This run uses the IHP SG13G2 PDK with a modified .lib file. The gates' delay, capacitance and power values were changed, so the results differ from those of the original IHP SG13G2. The other PDK files (.lef, .gds, wire RC) are unchanged.

### config.mk
export PLATFORM = ihp-sg13g2
export DESIGN_NAME = signmag_seq_divider
export DESIGN_NICKNAME = d
export VERILOG_FILES = /design/src/rtl/signmag_seq_divider.sv
export SDC_FILE = /design/constraint.sdc
export NUM_CORES = 1
export LEC_CHECK = 0
export ABC_AREA = 0
export BUFFER_PORTS_ARGS = -buffer_cell sg13g2_buf_2
export CORE_ASPECT_RATIO = 0.75
export CORE_MARGIN = 24
export CORE_UTILIZATION = 58
export CTS_CLUSTER_SIZE = 7
export DETAILED_ROUTE_END_ITERATION = 10
export GPL_TIMING_DRIVEN = 0
export LIB_FILES = /design/modified/sg13g2_stdcell_typ_1p20V_25C.lib
export PLACE_DENSITY = 0.82
export SLEW_MARGIN = 10
export SYNTH_ARGS = -nofsm -noshare
export SYNTH_HDL_FRONTEND = slang
export SYNTH_SLANG_ARGS = --single-unit
### constraint.sdc
create_clock -name clock -period 1.77 [get_ports clock]
set_input_delay 0.177 -clock clock [delete_from_list [all_inputs] [get_ports clock]]
set_output_delay 0.177 -clock clock [all_outputs]
set_load 0.05 [all_outputs]
### src/rtl/signmag_seq_divider.sv
`default_nettype none
// +----------------------------------------------------------------------------+
// | Module  : signmag_seq_divider                                              |
// | Brief   : Sequential restoring divider on sign-magnitude operands, one     |
// |           quotient bit per clock. Optional macro SIGNMAG_DIV_UNIT_FAST_EN  |
// |           lets a unit divisor bypass the iteration.                        |
// | Revision: 1.0 - initial release                                            |
// +----------------------------------------------------------------------------+
module signmag_seq_divider #(
   parameter int DVD_W = 14,
   parameter int DVS_W = 7
) (
   input  logic             clock,
   input  logic             reset_n,
   input  logic             start,
   input  logic [DVD_W:0]   dividend,
   input  logic [DVS_W:0]   divisor,
   output logic [DVD_W-1:0] quotient,
   output logic             q_sign,
   output logic [DVS_W-1:0] remainder,
   output logic             r_sign,
   output logic             busy,
   output logic             done,
   output logic             zflag,
   output logic             dbz
);

   localparam int CNT_W = (DVD_W > 1) ? $clog2(DVD_W) : 1;

   localparam logic [1:0] S_IDLE = 2'd0;
   localparam logic [1:0] S_LOAD = 2'd1;
   localparam logic [1:0] S_RUN  = 2'd2;
   localparam logic [1:0] S_DONE = 2'd3;

   logic [1:0]       state_q, state_d;
   logic             dvd_sign_q, dvd_sign_d;
   logic             dvs_sign_q, dvs_sign_d;
   logic [DVS_W-1:0] dvs_mag_q, dvs_mag_d;
   logic [DVS_W-1:0] pr_q, pr_d;
   logic [DVD_W-1:0] qsr_q, qsr_d;
   logic [CNT_W-1:0] count_q, count_d;
   logic [DVD_W-1:0] quotient_q, quotient_d;
   logic             q_sign_q, q_sign_d;
   logic [DVS_W-1:0] remainder_q, remainder_d;
   logic             r_sign_q, r_sign_d;
   logic             zflag_q, zflag_d;
   logic             dbz_q, dbz_d;

   logic             accept;
   logic             unit_fast;
   logic             short_path;
   logic [DVS_W:0]   pr_shift;
   logic [DVS_W-1:0] pr_sub;
   logic             pr_ge;
   logic [DVS_W-1:0] pr_step;
   logic [DVD_W-1:0] q_step;
   logic             finish;
   logic             fin_dbz;
   logic [DVD_W-1:0] fin_q;
   logic [DVS_W-1:0] fin_r;

`ifdef SIGNMAG_DIV_UNIT_FAST_EN
   assign unit_fast = (divisor[DVS_W-1:0] == DVS_W'(1));
`else
   assign unit_fast = 1'b0;
`endif

   // Zero and (optionally) unit divisors skip RUN and resolve in the LOAD cycle.
   assign accept     = start && ((state_q == S_IDLE) || (state_q == S_DONE));
   assign short_path = (divisor[DVS_W-1:0] == '0) || unit_fast;

   always_ff @(posedge clock) begin
      if (!reset_n) begin
         state_q <= S_IDLE;
      end else begin
         state_q <= state_d;
      end
   end

   always_comb begin
      state_d = state_q;
      case (state_q)
         S_IDLE, S_DONE: begin
            if (start) state_d = short_path ? S_LOAD : S_RUN;
            else       state_d = S_IDLE;
         end
         S_LOAD:  state_d = S_DONE;
         S_RUN:   if (count_q == '0) state_d = S_DONE;
         default: state_d = S_IDLE;
      endcase
   end

   always_comb begin
      busy = (state_q == S_LOAD) || (state_q == S_RUN);
      done = (state_q == S_DONE);
   end

   // One restoring step; the partial remainder stays below the divisor, so
   // the low DVS_W bits of the subtraction are exact whenever it is taken.
   always_comb begin
      pr_shift = {pr_q, qsr_q[DVD_W-1]};
      pr_ge    = (pr_shift >= {1'b0, dvs_mag_q});
      pr_sub   = pr_shift[DVS_W-1:0] - dvs_mag_q;
      pr_step  = pr_ge ? pr_sub : pr_shift[DVS_W-1:0];
      q_step   = {qsr_q[DVD_W-2:0], pr_ge};
   end

   always_comb begin
      finish  = (state_q == S_LOAD) || ((state_q == S_RUN) && (count_q == '0));
      fin_dbz = (state_q == S_LOAD) && (dvs_mag_q == '0);
      if (state_q == S_LOAD) begin
         fin_q = fin_dbz ? '1 : qsr_q;
         fin_r = '0;
      end else begin
         fin_q = q_step;
         fin_r = pr_step;
      end
   end

   always_comb begin
      dvd_sign_d  = dvd_sign_q;
      dvs_sign_d  = dvs_sign_q;
      dvs_mag_d   = dvs_mag_q;
      pr_d        = pr_q;
      qsr_d       = qsr_q;
      count_d     = count_q;
      quotient_d  = quotient_q;
      q_sign_d    = q_sign_q;
      remainder_d = remainder_q;
      r_sign_d    = r_sign_q;
      zflag_d     = zflag_q;
      dbz_d       = dbz_q;
      if (accept) begin
         dvd_sign_d = dividend[DVD_W];
         dvs_sign_d = divisor[DVS_W];
         dvs_mag_d  = divisor[DVS_W-1:0];
         pr_d       = '0;
         qsr_d      = dividend[DVD_W-1:0];
         count_d    = CNT_W'(DVD_W - 1);
         if (!short_path) dbz_d = 1'b0;
      end else if (state_q == S_RUN) begin
         pr_d    = pr_step;
         qsr_d   = q_step;
         count_d = count_q - CNT_W'(1);
      end
      if (finish) begin
         quotient_d  = fin_q;
         remainder_d = fin_r;
         q_sign_d    = !fin_dbz && (dvd_sign_q ^ dvs_sign_q) && (fin_q != '0);
         r_sign_d    = !fin_dbz && dvd_sign_q && (fin_r != '0);
         zflag_d     = (fin_q == '0);
         dbz_d       = fin_dbz;
      end
   end

   always_ff @(posedge clock) begin
      if (!reset_n) begin
         dvd_sign_q  <= 1'b0;
         dvs_sign_q  <= 1'b0;
         dvs_mag_q   <= '0;
         pr_q        <= '0;
         qsr_q       <= '0;
         count_q     <= '0;
         quotient_q  <= '0;
         q_sign_q    <= 1'b0;
         remainder_q <= '0;
         r_sign_q    <= 1'b0;
         zflag_q     <= 1'b0;
         dbz_q       <= 1'b0;
      end else begin
         dvd_sign_q  <= dvd_sign_d;
         dvs_sign_q  <= dvs_sign_d;
         dvs_mag_q   <= dvs_mag_d;
         pr_q        <= pr_d;
         qsr_q       <= qsr_d;
         count_q     <= count_d;
         quotient_q  <= quotient_d;
         q_sign_q    <= q_sign_d;
         remainder_q <= remainder_d;
         r_sign_q    <= r_sign_d;
         zflag_q     <= zflag_d;
         dbz_q       <= dbz_d;
      end
   end

   assign quotient  = quotient_q;
   assign q_sign    = q_sign_q;
   assign remainder = remainder_q;
   assign r_sign    = r_sign_q;
   assign zflag     = zflag_q;
   assign dbz       = dbz_q;

endmodule
`default_nettype wire
### ihp-sg13g2_excerpts/config.mk
# Excerpt of ihp-sg13g2/config.mk
# The design's config.mk overrides what is set with ?=.
export DONT_USE_CELLS += \
sg13g2_lgcp_1 \
sg13g2_sighold \
sg13g2_slgcp_1 \
sg13g2_dfrbp_2
export IO_PLACER_V ?= Metal2
export IO_PLACER_H ?= Metal3
export MIN_ROUTING_LAYER    ?= Metal2
export MAX_ROUTING_LAYER    ?= Metal5
### ihp-sg13g2_excerpts/tech.lef
# Excerpt of ihp-sg13g2/lef/sg13g2_tech.lef
LAYER Metal2
  TYPE ROUTING ;
  DIRECTION VERTICAL ;
  PITCH 0.48 ;
  WIDTH 0.20 ;
END Metal2
LAYER Metal3
  TYPE ROUTING ;
  DIRECTION HORIZONTAL ;
  PITCH 0.42 ;
  WIDTH 0.20 ;
END Metal3
LAYER Metal4
  TYPE ROUTING ;
  DIRECTION VERTICAL ;
  PITCH 0.48 ;
  WIDTH 0.20 ;
END Metal4
LAYER Metal5
  TYPE ROUTING ;
  DIRECTION HORIZONTAL ;
  PITCH 0.42 ;
  WIDTH 0.20 ;
END Metal5
# Excerpt of ihp-sg13g2/lef/sg13g2_stdcell.lef
SITE CoreSite
  CLASS CORE ;
  SIZE 0.48 BY 3.78 ;
END CoreSite
### ihp-sg13g2_excerpts/setRC.tcl
# Excerpt of ihp-sg13g2/setRC.tcl
# kohm/um and pF/um, for estimates until the routed wires are extracted.
set_layer_rc -layer Metal2 -resistance 2.53519E-03 -capacitance 1.69121E-04
set_layer_rc -layer Metal3 -resistance 1.54329E-03 -capacitance 1.82832E-04
set_layer_rc -layer Metal4 -resistance 6.31424E-04 -capacitance 1.66454E-04
set_layer_rc -layer Metal5 -resistance 6.84051E-04 -capacitance 8.57431E-05
set_wire_rc -signal -resistance 2.07259E-03 -capacitance 1.73072E-04
set_wire_rc -clock -resistance 2.48603E-03 -capacitance 1.44812E-04
### ihp-sg13g2_excerpts/modified/cells.lib
/* Modified .lib (not the original IHP SG13G2 values) */
/* An excerpt, not the whole library; the values are the modified ones that the flow read. Cells:
   for some kinds of gate, the type with the most instances after synthesis of the first run. It
   also covers part of the worst setup path after layout of the first run. Delay tables are given
   for some arcs of that path, cut to the rows and columns near its slews and loads. Of an arc's
   conditions, only those that set its delay on the path are kept. Further tables are examples, with
   their first few index points only. Other cells, attributes and tables are omitted. */
/* /design/modified/sg13g2_stdcell_typ_1p20V_25C.lib (modified) */
library (sg13g2_stdcell_typ_1p20V_25C) {
  delay_model : table_lookup;
  capacitive_load_unit (1,pf);
  leakage_power_unit : "1pW";
  time_unit : "1ns";
  voltage_unit : "1V";
  nom_voltage : 1.2;
  power_lut_template (POWER_7x7ds1) {
    variable_1 : input_transition_time;
    variable_2 : total_output_net_capacitance;
  }
  lu_table_template (TIMING_DELAY_7x7ds1) {
    variable_1 : input_net_transition;
    variable_2 : total_output_net_capacitance;
  }
  power_lut_template (passive_POWER_7x1ds1) {
    variable_1 : input_transition_time;
  }
  cell (sg13g2_a21oi_1) {
    area : 9.072;
    cell_leakage_power : 184.308;
    pin (Y) {
      direction : "output";
      function : "!((A1*A2)+B1)";
      internal_power () {
        related_pin : "B1";
        rise_power (POWER_7x7ds1) {
          index_1 ("0.0186, 0.0966, 0.174");
          index_2 ("0.001, 0.0234, 0.039");
          values ( \
            "0.00123468, 0.00148102, 0.0014583", \
            "0.00120195, 0.00134401, 0.00137045", \
            "0.00128673, 0.00130186, 0.00133462" \
          );
        }
      }
    }
    pin (A1) {
      direction : "input";
      capacitance : 0.00352629;
      rise_capacitance : 0.00349353;
      fall_capacitance : 0.00355905;
    }
    pin (A2) {
      direction : "input";
      capacitance : 0.0035679;
      rise_capacitance : 0.00362211;
      fall_capacitance : 0.0035137;
    }
    pin (B1) {
      direction : "input";
      capacitance : 0.0033676;
      rise_capacitance : 0.0034501;
      fall_capacitance : 0.00328511;
    }
  }
  cell (sg13g2_a22oi_1) {
    area : 10.8486;
    pin (Y) {
      direction : "output";
      function : "!((A1*A2)+(B1*B2))";
      timing () {
        related_pin : "A2";
        timing_sense : negative_unate;
        timing_type : combinational;
        when : "(A1 * B1)";
        cell_fall (TIMING_DELAY_7x7ds1) {
          index_1 ("0.0186, 0.0966, 0.174");
          index_2 ("0.001, 0.0234");
          values ( \
            "0.0435441, 0.129017", \
            "0.070714, 0.162616", \
            "0.0891983, 0.19201" \
          );
        }
      }
    }
    pin (A1) {
      direction : "input";
      capacitance : 0.00363122;
      rise_capacitance : 0.00360427;
      fall_capacitance : 0.00365818;
    }
    pin (A2) {
      direction : "input";
      capacitance : 0.00362196;
      rise_capacitance : 0.00368206;
      fall_capacitance : 0.00356187;
    }
    pin (B1) {
      direction : "input";
      capacitance : 0.00355431;
      rise_capacitance : 0.00371481;
      fall_capacitance : 0.00339382;
    }
    pin (B2) {
      direction : "input";
      capacitance : 0.00352801;
      rise_capacitance : 0.00360218;
      fall_capacitance : 0.00345384;
    }
  }
  cell (sg13g2_and2_1) {
    area : 9.072;
    cell_leakage_power : 207.791;
    pin (X) {
      direction : "output";
      function : "(A*B)";
      timing () {
        related_pin : "A";
        timing_sense : positive_unate;
        timing_type : combinational;
        cell_rise (TIMING_DELAY_7x7ds1) {
          index_1 ("0.0186, 0.0966, 0.174");
          index_2 ("0.001, 0.0234");
          values ( \
            "0.0696124, 0.141836", \
            "0.103412, 0.176657", \
            "0.125592, 0.199705" \
          );
        }
      }
    }
    pin (A) {
      direction : "input";
      capacitance : 0.00254256;
      rise_capacitance : 0.00254437;
      fall_capacitance : 0.00254074;
    }
    pin (B) {
      direction : "input";
      capacitance : 0.00253612;
      rise_capacitance : 0.0025895;
      fall_capacitance : 0.00248274;
    }
  }
  cell (sg13g2_buf_1) {
    area : 7.2576;
    cell_leakage_power : 112.523;
    pin (X) {
      direction : "output";
      function : "A";
    }
    pin (A) {
      direction : "input";
      capacitance : 0.00185598;
      rise_capacitance : 0.00188004;
      fall_capacitance : 0.00183192;
    }
  }
  cell (sg13g2_buf_16) {
    area : 45.36;
    pin (X) {
      direction : "output";
      function : "A";
      timing () {
        related_pin : "A";
        timing_sense : positive_unate;
        timing_type : combinational;
        cell_fall (TIMING_DELAY_7x7ds1) {
          index_1 ("0.0186, 0.0966");
          index_2 ("0.001, 0.3744");
          values ( \
            "0.0650166, 0.133447", \
            "0.103162, 0.172925" \
          );
        }
      }
    }
    pin (A) {
      direction : "input";
      capacitance : 0.0139809;
      rise_capacitance : 0.0142154;
      fall_capacitance : 0.0137465;
    }
  }
  cell (sg13g2_dfrbpq_1) {
    area : 48.9888;
    cell_leakage_power : 791.3;
    pin (Q) {
      direction : "output";
      function : "IQ";
      timing () {
        related_pin : "CLK";
        timing_sense : non_unate;
        timing_type : rising_edge;
        cell_fall (TIMING_DELAY_7x7ds1) {
          index_1 ("0.0186, 0.0966");
          index_2 ("0.001, 0.0234");
          values ( \
            "0.152742, 0.207027", \
            "0.189975, 0.244384" \
          );
        }
      }
    }
    pin (CLK) {
      direction : "input";
      capacitance : 0.00254811;
      rise_capacitance : 0.0027318;
      fall_capacitance : 0.00233379;
      internal_power () {
        rise_power (passive_POWER_7x1ds1) {
          index_1 ("0.0186, 0.0966, 0.174");
          values ( \
            "0.00651761, 0.00628969, 0.00630527" \
          );
        }
      }
    }
    pin (D) {
      direction : "input";
      capacitance : 0.00130605;
      rise_capacitance : 0.00129677;
      fall_capacitance : 0.00131534;
    }
    pin (RESET_B) {
      direction : "input";
      capacitance : 0.00467973;
      rise_capacitance : 0.00468886;
      fall_capacitance : 0.00467211;
    }
    ff (IQ,IQN) {
      clear : "RESET_B'";
      clocked_on : "CLK";
      next_state : "D";
    }
  }
  cell (sg13g2_inv_1) {
    area : 5.4432;
    cell_leakage_power : 102.065;
    pin (Y) {
      direction : "output";
      function : "!(A)";
      timing () {
        related_pin : "A";
        timing_sense : negative_unate;
        timing_type : combinational;
        cell_rise (TIMING_DELAY_7x7ds1) {
          index_1 ("0.0186, 0.0966");
          index_2 ("0.001, 0.0234");
          values ( \
            "0.0113106, 0.0466933", \
            "0.0219084, 0.0700585" \
          );
        }
      }
    }
    pin (A) {
      direction : "input";
      capacitance : 0.00255203;
      rise_capacitance : 0.00259809;
      fall_capacitance : 0.00250598;
    }
  }
  cell (sg13g2_mux2_1) {
    area : 18.144;
    cell_leakage_power : 201.998;
    pin (X) {
      direction : "output";
      function : "(!S*A0)+(S*A1)";
      timing () {
        related_pin : "A0";
        timing_sense : positive_unate;
        timing_type : combinational;
        cell_rise (TIMING_DELAY_7x7ds1) {
          index_1 ("0.0186, 0.0966, 0.174");
          index_2 ("0.001, 0.0234, 0.039");
          values ( \
            "0.0769849, 0.1458, 0.189055", \
            "0.111591, 0.18073, 0.22408", \
            "0.13514, 0.20515, 0.248638" \
          );
        }
      }
    }
    pin (A0) {
      direction : "input";
      capacitance : 0.00325324;
      rise_capacitance : 0.00330292;
      fall_capacitance : 0.00320355;
    }
    pin (A1) {
      direction : "input";
      capacitance : 0.00337499;
      rise_capacitance : 0.00342447;
      fall_capacitance : 0.00332551;
    }
    pin (S) {
      direction : "input";
      capacitance : 0.00590886;
      rise_capacitance : 0.00596301;
      fall_capacitance : 0.00585472;
    }
  }
  cell (sg13g2_nand2_1) {
    area : 7.2576;
    cell_leakage_power : 91.8075;
    pin (Y) {
      direction : "output";
      function : "!(A*B)";
      timing () {
        related_pin : "A";
        timing_sense : negative_unate;
        timing_type : combinational;
        cell_rise (TIMING_DELAY_7x7ds1) {
          index_1 ("0.0186, 0.0966, 0.174");
          index_2 ("0.001, 0.0234");
          values ( \
            "0.01772, 0.067751", \
            "0.0340904, 0.10102", \
            "0.0422599, 0.12738" \
          );
        }
      }
    }
    pin (A) {
      direction : "input";
      capacitance : 0.00297251;
      rise_capacitance : 0.00301547;
      fall_capacitance : 0.00292955;
    }
    pin (B) {
      direction : "input";
      capacitance : 0.00306746;
      rise_capacitance : 0.00318891;
      fall_capacitance : 0.00294601;
    }
  }
  cell (sg13g2_nor2_1) {
    area : 7.2576;
    cell_leakage_power : 87.8989;
    pin (Y) {
      direction : "output";
      function : "!(A+B)";
    }
    pin (A) {
      direction : "input";
      capacitance : 0.00297987;
      rise_capacitance : 0.00295194;
      fall_capacitance : 0.0030078;
    }
    pin (B) {
      direction : "input";
      capacitance : 0.00286068;
      rise_capacitance : 0.00293291;
      fall_capacitance : 0.00278843;
    }
  }
  cell (sg13g2_nor2b_2) {
    area : 12.7008;
    pin (Y) {
      direction : "output";
      function : "!(A+!B_N)";
      timing () {
        related_pin : "B_N";
        timing_sense : positive_unate;
        timing_type : combinational;
        cell_fall (TIMING_DELAY_7x7ds1) {
          index_1 ("0.0186, 0.0966");
          index_2 ("0.001, 0.0468, 0.078");
          values ( \
            "0.0525372, 0.0973327, 0.124429", \
            "0.08013, 0.125713, 0.152861" \
          );
        }
      }
    }
    pin (A) {
      direction : "input";
      capacitance : 0.00555822;
      rise_capacitance : 0.00571142;
      fall_capacitance : 0.00540502;
    }
    pin (B_N) {
      direction : "input";
      capacitance : 0.00262686;
      rise_capacitance : 0.00267052;
      fall_capacitance : 0.0025832;
    }
  }
  cell (sg13g2_o21ai_1) {
    area : 9.072;
    cell_leakage_power : 174.763;
    pin (Y) {
      direction : "output";
      function : "!((A1+A2)*B1)";
      timing () {
        related_pin : "A2";
        timing_sense : negative_unate;
        timing_type : combinational;
        cell_rise (TIMING_DELAY_7x7ds1) {
          index_1 ("0.0186, 0.0966, 0.174");
          index_2 ("0.001, 0.0234, 0.039");
          values ( \
            "0.0561444, 0.207709, 0.310787", \
            "0.0843815, 0.241912, 0.345327", \
            "0.1042, 0.275323, 0.379159" \
          );
        }
      }
      internal_power () {
        related_pin : "B1";
        rise_power (POWER_7x7ds1) {
          index_1 ("0.0186, 0.0966");
          index_2 ("0.001, 0.0234, 0.039");
          values ( \
            "0.0014327, 0.00186716, 0.00186071", \
            "0.00130295, 0.00166749, 0.00170045" \
          );
        }
      }
    }
    pin (A1) {
      direction : "input";
      capacitance : 0.00337155;
      rise_capacitance : 0.00346418;
      fall_capacitance : 0.00327892;
    }
    pin (A2) {
      direction : "input";
      capacitance : 0.0033406;
      rise_capacitance : 0.00352754;
      fall_capacitance : 0.00315366;
    }
    pin (B1) {
      direction : "input";
      capacitance : 0.00320963;
      rise_capacitance : 0.00329962;
      fall_capacitance : 0.00311964;
    }
  }
  cell (sg13g2_or3_1) {
    area : 12.7008;
    cell_leakage_power : 103.635;
    pin (X) {
      direction : "output";
      function : "(A+B+C)";
    }
    pin (A) {
      direction : "input";
      capacitance : 0.00241263;
      rise_capacitance : 0.00242247;
      fall_capacitance : 0.0024028;
    }
    pin (B) {
      direction : "input";
      capacitance : 0.0023507;
      rise_capacitance : 0.00238487;
      fall_capacitance : 0.00231652;
    }
    pin (C) {
      direction : "input";
      capacitance : 0.00223486;
      rise_capacitance : 0.00232443;
      fall_capacitance : 0.00214531;
    }
  }
  cell (sg13g2_or4_1) {
    area : 14.5152;
    pin (X) {
      direction : "output";
      function : "(A+B+C+D)";
      timing () {
        related_pin : "B";
        timing_sense : positive_unate;
        timing_type : combinational;
        cell_rise (TIMING_DELAY_7x7ds1) {
          index_1 ("0.174, 0.3294");
          index_2 ("0.001, 0.0234, 0.039");
          values ( \
            "0.0764176, 0.115512, 0.14006", \
            "0.0995053, 0.140064, 0.164398" \
          );
        }
      }
    }
    pin (A) {
      direction : "input";
      capacitance : 0.0024067;
      rise_capacitance : 0.00241895;
      fall_capacitance : 0.00239445;
    }
    pin (B) {
      direction : "input";
      capacitance : 0.00232235;
      rise_capacitance : 0.00235499;
      fall_capacitance : 0.00228972;
    }
    pin (C) {
      direction : "input";
      capacitance : 0.00229188;
      rise_capacitance : 0.00233929;
      fall_capacitance : 0.00224448;
    }
    pin (D) {
      direction : "input";
      capacitance : 0.00221553;
      rise_capacitance : 0.00231251;
      fall_capacitance : 0.00211855;
    }
  }
  cell (sg13g2_tiehi) {
    area : 7.2576;
    cell_leakage_power : 82.4539;
    pin (L_HI) {
      direction : "output";
      function : "1";
    }
  }
  cell (sg13g2_xnor2_1) {
    area : 14.5152;
    cell_leakage_power : 344.738;
    pin (Y) {
      direction : "output";
      function : "!(A^B)";
      timing () {
        related_pin : "A";
        timing_sense : non_unate;
        timing_type : combinational;
        cell_rise (TIMING_DELAY_7x7ds1) {
          index_1 ("0.0186, 0.0966");
          index_2 ("0.001, 0.0234, 0.039");
          values ( \
            "0.0342695, 0.117441, 0.174099", \
            "0.0516208, 0.137707, 0.194594" \
          );
        }
      }
    }
    pin (A) {
      direction : "input";
      capacitance : 0.00489096;
      rise_capacitance : 0.00491983;
      fall_capacitance : 0.00486208;
    }
    pin (B) {
      direction : "input";
      capacitance : 0.00442683;
      rise_capacitance : 0.00444536;
      fall_capacitance : 0.0044083;
    }
  }
}
The following results are with the modified .lib, not the original.
-- Cells and area after synthesis of the first run, for the excerpt's cell types
- cells by type (library cell ; count ; total area (um^2)):
    dfrbpq_1 ; 61 ; 2988.3
    a21oi_1 ; 54 ; 489.9
    nand2_1 ; 47 ; 341.1
    o21ai_1 ; 40 ; 362.9
    nor2_1 ; 24 ; 174.2
    buf_1 ; 19 ; 137.9
    a22oi_1 ; 18 ; 195.3
    inv_1 ; 8 ; 43.5
    xnor2_1 ; 7 ; 101.6
    and2_1 ; 6 ; 54.4
    mux2_1 ; 3 ; 54.4
    or3_1 ; 3 ; 38.1
    buf_16 ; 2 ; 90.7
    or4_1 ; 2 ; 29.0
    nor2b_2 ; 1 ; 12.7
    tiehi ; 1 ; 7.3
    types not in the excerpt (20) ; 103 ; 1114.0
    total ; 399 ; 6235.4

-- Worst setup path after layout of the first run, arc by arc
Extracted parasitics: loads include the wires, and delays are computed at the effective capacitance, not at the whole load.
- kind: register -> register
- clock arrival at the launching flip-flop: 0.3200 ns
- arc by arc (library cell ; pins ; edges ; input wire delay (ns) ; input slew (ns) ; fanout ; output load (pF) ; arc delay (ns) ; output arrival (ns)):
    dfrbpq_1 ; CLK -> Q ; rise -> fall ; 0.0000 ; 0.0302 ; 1 ; 0.0149 ; 0.1920 ; 0.5120
    buf_16 ; A -> X ; fall -> fall ; 0.0001 ; 0.0533 ; 2 ; 0.0069 ; 0.0831 ; 0.5952
    buf_2 ; A -> X ; fall -> fall ; 0.0000 ; 0.0192 ; 8 ; 0.0366 ; 0.1119 ; 0.7072
    nor2b_2 ; B_N -> Y ; fall -> fall ; 0.0007 ; 0.0700 ; 2 ; 0.0091 ; 0.0787 ; 0.7866
    o21ai_1 ; A2 -> Y ; fall -> rise ; 0.0000 ; 0.0242 ; 2 ; 0.0106 ; 0.1234 ; 0.9100
    a22oi_1 ; A2 -> Y ; rise -> fall ; 0.0002 ; 0.1297 ; 3 ; 0.0158 ; 0.1425 ; 1.0526
    buf_1 ; A -> X ; fall -> fall ; 0.0002 ; 0.1086 ; 3 ; 0.0184 ; 0.1366 ; 1.1894
    o21ai_1 ; A1 -> Y ; fall -> rise ; 0.0002 ; 0.0684 ; 4 ; 0.0198 ; 0.2097 ; 1.3992
    a21oi_1 ; A1 -> Y ; rise -> fall ; 0.0003 ; 0.2140 ; 1 ; 0.0060 ; 0.1114 ; 1.5109
    nor4_1 ; C -> Y ; fall -> rise ; 0.0001 ; 0.0766 ; 3 ; 0.0119 ; 0.1843 ; 1.6953
    or4_1 ; B -> X ; rise -> rise ; 0.0001 ; 0.1941 ; 1 ; 0.0069 ; 0.0898 ; 1.7852
    a22oi_1 ; A2 -> Y ; rise -> fall ; 0.0001 ; 0.0244 ; 1 ; 0.0043 ; 0.0580 ; 1.8434
    o21ai_1 ; B1 -> Y ; fall -> rise ; 0.0000 ; 0.0490 ; 1 ; 0.0020 ; 0.0376 ; 1.8810
- arrival time: 1.8810 ns
- required time: 1.9679 ns
- setup slack: 0.0869 ns

The following results are with the modified .lib, not the original.
==> impl_metrics.json, run 1 <==
{
  "period_minus_slack_ns": 1.68,
  "outcome": "complete, but fails checks",
  "worst_pin_slew_ns": 0.299,
  "root_buffer": "buf_4",
  "area_growth_pct": 24.2,
  "crit_type": "reg2reg",
  "dr.pass1.iters": 4,
  "cts-buffers-inserted": 17,
  "hold_viol": 0,
  "grt_max_degree": 17,
  "synthCells": 399,
  "end_kind": "register",
  "cap_violations": 0,
  "arrival_ns": 1.88,
  "grt_remaining_overflow": 0,
  "layout_setup_ws_ns": 0.0869,
  "first_global_vias": 3329,
  "wl_per_cell_um": 25.3,
  "path_clk_slew_ns": 0.03,
  "period_share_pct": 95.1,
  "clock.fmax_ghz": 0.594,
  "num_antenna_cells": 0,
  "die_area_mm2": 0.0231,
  "rsz0062_at_grt": "no",
  "antenna_found_initial": 0,
  "fin_util_pct": 74.5,
  "route.detailed.drc": 0,
  "place.gp.congestion": 0.518,
  "clk_latency_ns": 0.32,
  "drtIter0Drc": 229,
  "synth.distinct_cells": 36,
  "hp-class": "in2reg",
  "avgSynthCellArea_um2": 15.6,
  "ant_nets": 0,
  "nets": 581,
  "multiInputGateArea_mm2": 0.00286,
  "p_leak_nw": 283,
  "slew_headroom_pct": 88.1,
  "cts_tree": "built",
  "synth-seq-cells": 61,
  "row_count": 23,
  "htree_levels": 4,
  "clock_path_buffers": 2,
  "setup_tns_ns": 0,
  "seq_area_frac_synth_pct": 47.9,
  "coreArea_mm2": 0.0104,
  "vias_per_cell": 5.99,
  "io_pins": 53,
  "power_per_cell_area_mw_per_mm2": 356,
  "syn_area_mm2": 0.00624,
  "drive_gt1_share_pct": 15.3,
  "grt_first_pass_wirelength_um": 21800,
  "tap_cells": 0,
  "crit_fanout": 8,
  "regArea_mm2": 0.00299,
  "fin_skew_ns": 0.00297,
  "cp.required_ns": 1.97,
  "drv_fanout": 1,
  "nFillCells": 498,
  "track_usage_pct": 8.30,
  "slew_violations": 0,
  "yosysWarnings": 1,
  "io_buffer_count": 52,
  "peakVddDrop_mv": 8.65,
  "violations": "fanout limit",
  "dpl.hpwl_um": 11300,
  "cts.sinks": 61,
  "finalWirelength_um": 14100,
  "num_vias": 3332,
  "start_util_pct": 60.0,
  "finalSetupViolCount": 0,
  "post-place-ws_ns": 0.00386,
  "die_w_um": 168,
  "final_cell_mix": "61 x dfrbpq_1, 61 x tiehi, 55 x buf_2",
  "fp.dieH_um": 138,
  "start_kind": "register"
}
-- cell families (layout without fill, tap and decap cells) --
kind of cell              after synthesis  after routing  share of synthesized area (%)
AOI/OAI and AO/OA                     118            118                           18.1
xor gates and xnor gates               13             13                           3.03
buffers and inverters                  36            133                           6.05
DFF                                    61             61                           47.9
muxes                                   4              4                           1.19
other                                   1             61                          0.116
and+or+nand+nor                       166            166                           23.5
-- metrics by stage --
| step | std cells | cell area (um2) | power, mW | hold slack (ns) |
|---|---|---|---|---|
| floorplan | 459 | 6670 | 1.75 | 0.269 |
| global placement | 511 | 7140 | 1.91 | 0.274 |
| detailed placement | 534 | 7310 | 1.96 | 0.272 |
| CTS | 555 | 7730 | 2.76 | 0.00826 |
| global route | 556 | 7750 | 2.92 | 0.00286 |
| finish | 556 | 7750 | 2.76 | 0.0167 |
-- what timing repair did --
| action | 4_1_cts | 5_1_grt |
|---|---|---|
| hold endpoints to repair | 0 | 1 |
| pin swaps | 1 | 0 |
| setup buffers | 1 | 0 |
| hold buffers | 0 | 1 |
| resized for setup | 0 | 2 |
| setup endpoints to repair | 2 | 14 |
-- report_power, final --
part           switching (mW)  internal, mW
sequential             0.0777          1.21
clock                   0.363         0.424
combinational           0.488         0.197
total                   0.929          1.83
-- Yosys cell counts --
cell	n	area share (%)
nand3_1	13	1.9
xnor2_1	7	1.6
xor2_1	6	1.4
nor2_1	24	2.8
nand3b_1	3	0.61
buf_4	5	1.2
or4_2	1	0.26
a221oi_1	4	0.93
dfrbpq_1	61	48
nor2_2	1	0.17
mux2_1	3	0.87
a21o_1	2	0.41
nor3_1	16	2.3
nor2b_1	11	1.6
or2_1	2	0.29
nor2b_2	1	0.20
buf_2	1	0.15
or3_1	3	0.61
inv_1	8	0.70
buf_16	2	1.5
nor4_1	6	1.0
or4_1	2	0.47
a22oi_1	18	3.1
nand2_1	47	5.5
mux2_2	1	0.32
nand2b_1	21	3.1
o21ai_1	40	5.8
nand4_1	2	0.35
buf_1	19	2.2
buf_8	1	0.38
and3_1	5	1.0
and4_1	1	0.23
tiehi	1	0.12
a21oi_1	54	7.9
nor3_2	1	0.26
and2_1	6	0.87
-- critical path, cell delays in order (launching register included) --
cell and delay (ns):
dfrbpq_1 0.19, buf_16 0.08, buf_2 0.11, nor2b_2 0.08, o21ai_1 0.12, a22oi_1 0.14, buf_1 0.14, o21ai_1 0.21
a21oi_1 0.11, nor4_1 0.18, or4_1 0.09, a22oi_1 0.06, o21ai_1 0.04
-- worst paths after layout --
kind                                  start                         to  slack [ns]  cells past startpoint
hold reg to reg   remainder[6]$_SDFFE_PN0P_  remainder[6]$_SDFFE_PN0P_        0.28                      2
setup reg to reg       pr_q[0]$_SDFFE_PP0P_        r_sign$_SDFFE_PN0P_        0.09                     12
setup / recovery       pr_q[0]$_SDFFE_PP0P_        r_sign$_SDFFE_PN0P_        0.09                     12
hold / removal                   divisor[3]  dvs_mag_q[3]$_SDFFE_PN0P_        0.02                      3
-- per-layer routing --
metal   share of wire [%]  wire, um  track usage (%)  vias up
Metal1                  -         -                -     1701
Metal2                 47      6570             18.9     1501
Metal3                 49      6880             14.6      128
Metal4                4.3       612                0        2
Metal5              0.028         4                0        -
-- flip-flops by register name, indices dropped and copies added (netlist names) --
name and flops:
q_sign 1, qsr_q 14, dbz 1, count_q 4
dvs_sign_q 1, pr_q 7, state_q 2, zflag 1
r_sign 1, quotient 14, dvs_mag_q 7, remainder 7
dvd_sign_q 1
-- layout make-up --
cell class / count / share of cell area [%]
inverter: 8 / 0.562
multi-input combinational: 301 / 37.0
clock buffer: 17 / 5.06
tie: 61 / 5.72
clock inverter: 3 / 0.211
sequential: 61 / 38.6
buffer: 28 / 4.31
timing repair buffer: 77 / 8.60
Note: power is estimated with default switching activity, not from simulation.
==> inputs of run 2 (changes only) <==
- ABC_AREA: 0 -> 1
- CORE_UTILIZATION: 58 -> 57
- PLACE_DENSITY: 0.82 -> 0.81
The following results are with the modified .lib, not the original.
==> impl_metrics.json, run 2 <==
{
  "rr_worst_depth": 22,
  "worst_path_most_repeated_cell": "nand2_2",
  "period_minus_slack_ns": 1.54,
  "use_metal3_pct": 13.5,
  "cts_resized": 0,
  "row_count": 22,
  "rrSetupSlack_ns": 0.23,
  "top_usage_layer": "Metal2",
  "first_global_vias": 3169,
  "dr_wl_metal4_um": 607,
  "seq_area_frac_synth_pct": 49.4,
  "num_vias": 3143,
  "grt_max_degree": 17,
  "synthCells": 410,
  "route.detailed.drc": 0,
  "pwr-share-clk_pct": 15.0,
  "period_share_pct": 87.2,
  "clock.fmax_ghz": 0.648,
  "finalWirelength_um": 13100,
  "slew_headroom_pct": 87.4,
  "fin_skew_ns": 0.00866,
  "avgSynthCellArea_um2": 14.8,
  "die_w_um": 167,
  "synthTopCellsByCount": "61 x dfrbpq_1, 54 x nor2_1, 49 x a21oi_1",
  "synth.most_common_cell": "dfrbpq_1",
  "area_growth_pct": 24.4,
  "tap_cells": 0,
  "nFillCells": 442,
  "path_clk_slew_ns": 0.03,
  "swShare_pct": 50.5,
  "grt_first_pass_wirelength_um": 20200,
  "p_leak_nw": 261,
  "finalSetupViolCount": 0,
  "clock_path_buffers": 2,
  "yosysWarnings": 1,
  "holdPathEnd": "state_q[0]$_SDFFE_PN0P_",
  "synth_top_area_cell": "dfrbpq_1",
  "root_buffer": "buf_4",
  "htree_levels": 4,
  "min-delay-start": "start",
  "holdPathStages": 3,
  "hold_viol": 0,
  "drt-metal2-wl_um": 6290,
  "rsz0062_at_grt": "no",
  "start_util_pct": 61.4,
  "worstReg2RegStart": "qsr_q[13]$_SDFFE_PN0P_",
  "drv_fanout": 1,
  "synth_flop_cell": "dfrbpq_1",
  "use_metal4_pct": 0.269,
  "worst-path-buf-inv": 2,
  "use_metal2_pct": 17.8,
  "crit_type": "reg2reg",
  "synth-seq-cells": 61,
  "cts-buffers-inserted": 17,
  "drive_gt1_share_pct": 17.0,
  "postCtsSetupRepairBufs": 0,
  "violations": "fanout limit",
  "p_comb_share_pct": 52.2,
  "final_cell_mix": "61 x dfrbpq_1, 61 x tiehi, 54 x nor2_1",
  "setup_tns_ns": 0,
  "yosysTopAreaCellShare_pct": 49.4,
  "hp-class": "in2reg",
  "cpPeakStageDelay_ns": 0.24,
  "coreArea_mm2": 0.00986,
  "io_buffer_count": 52,
  "dpl.hpwl_um": 10600,
  "num_antenna_cells": 0,
  "cp.required_ns": 1.98,
  "dr.pass1.iters": 4,
  "crit_fanout": 8,
  "grt_remaining_overflow": 0,
  "critical-path-top-delay-family": "simple AND/OR/NAND/NOR gates",
  "synth.distinct_cells": 29,
  "post-place-ws_ns": 0.246,
  "nets": 589,
  "synth.area.top_cells": "dfrbpq_1 49%, a21oi_1 7.3%, nor2_1 6.5%",
  "dr_wl_metal3_um": 6250,
  "vias_per_cell": 5.57,
  "outcome": "complete, but fails checks",
  "fin_util_pct": 76.4,
  "layout_setup_ws_ns": 0.226,
  "antenna_found_initial": 0,
  "cts.sinks": 61,
  "arrival_ns": 1.75,
  "clk_latency_ns": 0.32,
  "start_kind": "register",
  "syn_area_mm2": 0.00605,
  "worst_pin_slew_ns": 0.316,
  "instances_no_fill": 564,
  "cap_violations": 0,
  "slew_violations": 0,
  "track_usage_pct": 7.77,
  "wl_per_cell_um": 23.3,
  "place.gp.congestion": 0.509,
  "peakVddDrop_mv": 12.8,
  "dp_cells": 544,
  "worstPathCellList": "inv_1 > nand2_2 > nand2_2 > nand2_2 > nand2_2 > nand2_2 > nand2_2 > nand2_2 > nand2_2 > nand2_2 > nand2_2 > nand2_2 > nand2_2 > nand2_2 > buf_1 > nand2_1 > nand3_1 > nand3_1 > nor2_2 > nor2b_2 > nor2b_2 > nor2b_2",
  "hold_buffers": 0,
  "end_kind": "register",
  "crit_path_top_delay_cell": "dfrbpq_1",
  "p_switching_mw": 2.63,
  "drtIter0Drc": 236,
  "pwr-share-seq_pct": 32.8,
  "ant_nets": 0,
  "power_per_cell_area_mw_per_mm2": 691,
  "r2r-end": "r_sign$_SDFFE_PN0P_",
  "fp.dieH_um": 137,
  "die_area_mm2": 0.0229,
  "p_int_mw": 2.57,
  "io_pins": 53,
  "cts_tree": "built"
}
-- run 2: cell count changes in the layout (fill, tap and decap cells not counted), sizes merged, moves of 6 or more --
cell    previous run  this run
nand2             47        65
buf              121       111
inv               11        44
and2               6         0
nor2              25        56
o21ai             40        32
a221oi             4        10
a22oi             18         5
nand2b            21         3
-- run 2: how the worst max path moves through the flow --
| stage | start | to | slack [ns] | cells past startpoint |
|---|---|---|---|---|
| floorplan | state_q[1]$_SDFFE_PN0P_ | qsr_q[11]$_SDFFE_PN0P_ | 0.63 | 8 |
| global placement | qsr_q[13]$_SDFFE_PN0P_ | r_sign$_SDFFE_PN0P_ | 0.44 | 21 |
| detailed placement | qsr_q[13]$_SDFFE_PN0P_ | r_sign$_SDFFE_PN0P_ | 0.25 | 22 |
| CTS | state_q[1]$_SDFFE_PN0P_ | remainder[4]$_SDFFE_PN0P_ | 0.23 | 10 |
| global route | qsr_q[13]$_SDFFE_PN0P_ | r_sign$_SDFFE_PN0P_ | 0.04 | 22 |
| finish | qsr_q[13]$_SDFFE_PN0P_ | r_sign$_SDFFE_PN0P_ | 0.23 | 22 |
-- run 2: area by class of cell --
class,count,area (um2),share of cell area [%]
sequential,61,2990,39.7
multi-input combinational,287,2650,35.3
timing repair buffer,74,631,8.39
tie,61,443,5.88
clock buffer,17,392,5.21
inverter,41,223,2.96
buffer,20,180,2.39
clock inverter,3,16.3,0.217
-- run 2: kinds of logic (layout without fill, tap and decap cells) --
| group | Yosys count | in the layout | share of synthesized area, % |
|---|---|---|---|
| buffers and inverters | 61 | 155 | 6.65 |
| AO/OA/AOI/OAI | 97 | 97 | 15.6 |
| other | 1 | 61 | 0.120 |
| multiplexers | 2 | 2 | 0.600 |
| AND/OR/NAND/NOR | 173 | 173 | 24.0 |
| XOR/XNOR | 15 | 15 | 3.60 |
| flip-flops | 61 | 61 | 49.4 |
-- run 2: per-stage QoR --
| step | total power [mW] | instance area, um2 | hold WS, ns |
|---|---|---|---|
| global placement | 4.20 | 6960 | 0.258 |
| floorplan | 3.59 | 6490 | 0.249 |
| finish | 5.20 | 7530 | 0.0579 |
| global route | 5.62 | 7530 | 0.0347 |
| CTS | 5.19 | 7530 | 0.0455 |
| detailed placement | 4.37 | 7120 | 0.265 |
-- run 2: metal layers --
metal | share of wire [%] | up-vias
Metal4 | 4.6 | 0
Metal1 | - | 1656
Metal5 | 0 | -
Metal3 | 48 | 103
Metal2 | 48 | 1384
-- run 2: power by group through the flow --
stage / sequential [mW] / combinational (mW) / clock (mW)
6_report: 1.70 / 2.71 / 0.782
5_1_grt: 1.75 / 3.02 / 0.852
4_1_cts: 1.71 / 2.68 / 0.798
3_5_place_dp: 1.71 / 2.66 / 0
3_3_place_gp: 1.69 / 2.51 / 0
2_1_floorplan: 2.02 / 1.57 / 0
-- run 2: worst register-to-register path, stage delays in order, from the launching register on --
cell and delay, ns:
dfrbpq_1 0.24, inv_1 0.05, nand2_2 0.03, nand2_2 0.04, nand2_2 0.04, nand2_2 0.04, nand2_2 0.03, nand2_2 0.04
nand2_2 0.03, nand2_2 0.03, nand2_2 0.03, nand2_2 0.04, nand2_2 0.04, nand2_2 0.08, nand2_2 0.04, buf_1 0.20
nand2_1 0.09, nand3_1 0.05, nand3_1 0.13, nor2_2 0.07, nor2b_2 0.03, nor2b_2 0.04, nor2b_2 0.02
==> inputs of run 3 (changes only) <==
- CORE_ASPECT_RATIO: 0.75 -> 1.2
The following results are with the modified .lib, not the original.
==> impl_metrics.json, run 3 (synthesized netlist as in run 2, its figures left out) <==
{
  "outcome": "complete, but fails checks",
  "violations": "fanout limit",
  "worstReg2RegStart": "state_q[1]$_SDFFE_PN0P_",
  "htree_levels": 4,
  "cts.sinks": 61,
  "grt_first_pass_wirelength_um": 21200,
  "clock_path_buffers": 2,
  "fin_util_pct": 73.4,
  "min-delay-start": "reset_n",
  "peakVddDrop_mv": 4.63,
  "drive_gt1_share_pct": 17.0,
  "track_usage_pct": 8.44,
  "fp.dieH_um": 161,
  "wl_per_cell_um": 23.9,
  "cts_tree": "built",
  "path_clk_slew_ns": 0.03,
  "drtIter0Drc": 323,
  "r2r-end": "remainder[4]$_SDFFE_PN0P_",
  "multiInputGateArea_mm2": 0.00265,
  "rsz0062_at_grt": "no",
  "regArea_mm2": 0.00299,
  "coreArea_mm2": 0.0103,
  "area_growth_pct": 24.4,
  "drv_fanout": 1,
  "finalWirelength_um": 13500,
  "grt_remaining_overflow": 0,
  "rr_worst_depth": 10,
  "finalSetupViolCount": 0,
  "cp.required_ns": 1.97,
  "end_kind": "register",
  "p_int_mw": 2.57,
  "cts-buffers-inserted": 17,
  "dp_cells": 544,
  "p_comb_share_pct": 52.6,
  "hold_viol": 0,
  "place.gp.congestion": 0.523,
  "holdPathEnd": "dbz$_SDFFE_PN0P_",
  "swShare_pct": 51.0,
  "slew_violations": 0,
  "first_global_vias": 3232,
  "vias_per_cell": 5.72,
  "num_antenna_cells": 0,
  "instances_no_fill": 564,
  "dr.pass1.iters": 5,
  "hp-class": "in2reg",
  "period_minus_slack_ns": 1.59,
  "fin_skew_ns": 0.00444,
  "top_usage_layer": "Metal2",
  "crit_fanout": 8,
  "period_share_pct": 90.0,
  "rrSetupSlack_ns": 0.18,
  "route.detailed.drc": 0,
  "p_switching_mw": 2.68,
  "use_metal2_pct": 22.8,
  "die_w_um": 142,
  "final_cell_mix": "61 x dfrbpq_1, 61 x tiehi, 54 x nor2_1",
  "root_buffer": "buf_4",
  "nets": 589,
  "slew_headroom_pct": 87.8,
  "grt_max_degree": 17,
  "postCtsSetupRepairBufs": 0,
  "pwr-share-seq_pct": 32.3,
  "start_util_pct": 59.0,
  "die_area_mm2": 0.0229,
  "use_metal4_pct": 0.602,
  "io_buffer_count": 52,
  "setup_tns_ns": 0,
  "power_per_cell_area_mw_per_mm2": 698,
  "dpl.hpwl_um": 10900,
  "tap_cells": 0,
  "cap_violations": 0,
  "holdPathStages": 3,
  "clock.fmax_ghz": 0.628,
  "hold_buffers": 0,
  "p_leak_nw": 291,
  "start_kind": "register",
  "worst_pin_slew_ns": 0.305,
  "cts_resized": 0,
  "clk_latency_ns": 0.32,
  "nFillCells": 483,
  "ant_nets": 0,
  "io_pins": 53,
  "crit_type": "reg2reg",
  "pwr-share-clk_pct": 15.1,
  "arrival_ns": 1.79,
  "num_vias": 3227,
  "row_count": 29,
  "antenna_found_initial": 0,
  "use_metal3_pct": 11.6
}
[run 3: routing by layer]
layer | wire length (um) | part of all wire, %
Metal3 | 5150 | 38
Metal4 | 1070 | 7.9
Metal5 | 0 | 0
Metal2 | 7280 | 54
[run 3: layout make-up]
class / instances / area share, %
buffer: 20 / 2.39
clock buffer: 17 / 5.21
clock inverter: 3 / 0.217
inverter: 41 / 2.96
multi-input combinational: 287 / 35.3
sequential: 61 / 39.7
tie: 61 / 5.88
timing repair buffer: 74 / 8.39
[run 3: how the worst max path moves through the flow]
stage | from | to
global placement | dvs_mag_q[0]$_SDFFE_PN0P_ | r_sign$_SDFFE_PN0P_
floorplan | state_q[1]$_SDFFE_PN0P_ | qsr_q[11]$_SDFFE_PN0P_
global route | state_q[1]$_SDFFE_PN0P_ | remainder[4]$_SDFFE_PN0P_
detailed placement | state_q[1]$_SDFFE_PN0P_ | remainder[4]$_SDFFE_PN0P_
finish | state_q[1]$_SDFFE_PN0P_ | remainder[4]$_SDFFE_PN0P_
CTS | state_q[1]$_SDFFE_PN0P_ | remainder[4]$_SDFFE_PN0P_
[run 3: critical path, stage by stage, from the launching register on]
cell and delay, ns:
dfrbpq_1 0.23, nor2_2 0.09, buf_8 0.09, buf_1 0.15
nor2_1 0.11, buf_8 0.10, buf_1 0.18, buf_1 0.15
buf_1 0.21, a21oi_1 0.11, nor2_1 0.04
[run 3: through the flow]
step	hold slack (ns)	area, um2	setup slack [ns]	power (mW)
6_report	0.0608	7530	0.177	5.25
5_1_grt	0.0457	7530	0.0631	5.66
4_1_cts	0.0476	7530	0.202	5.25
3_5_place_dp	0.266	7120	0.222	4.41
3_3_place_gp	0.256	6960	0.413	4.24
2_1_floorplan	0.249	6490	0.631	3.59
[run 3: power by group through the flow]
| stage | clock (mW) | combinational (mW) | sequential, mW |
|---|---|---|---|
| floorplan | 0 | 1.57 | 2.02 |
| global placement | 0 | 2.55 | 1.69 |
| detailed placement | 0 | 2.70 | 1.70 |
| CTS | 0.801 | 2.76 | 1.70 |
| global route | 0.861 | 3.06 | 1.74 |
| finish | 0.792 | 2.76 | 1.70 |
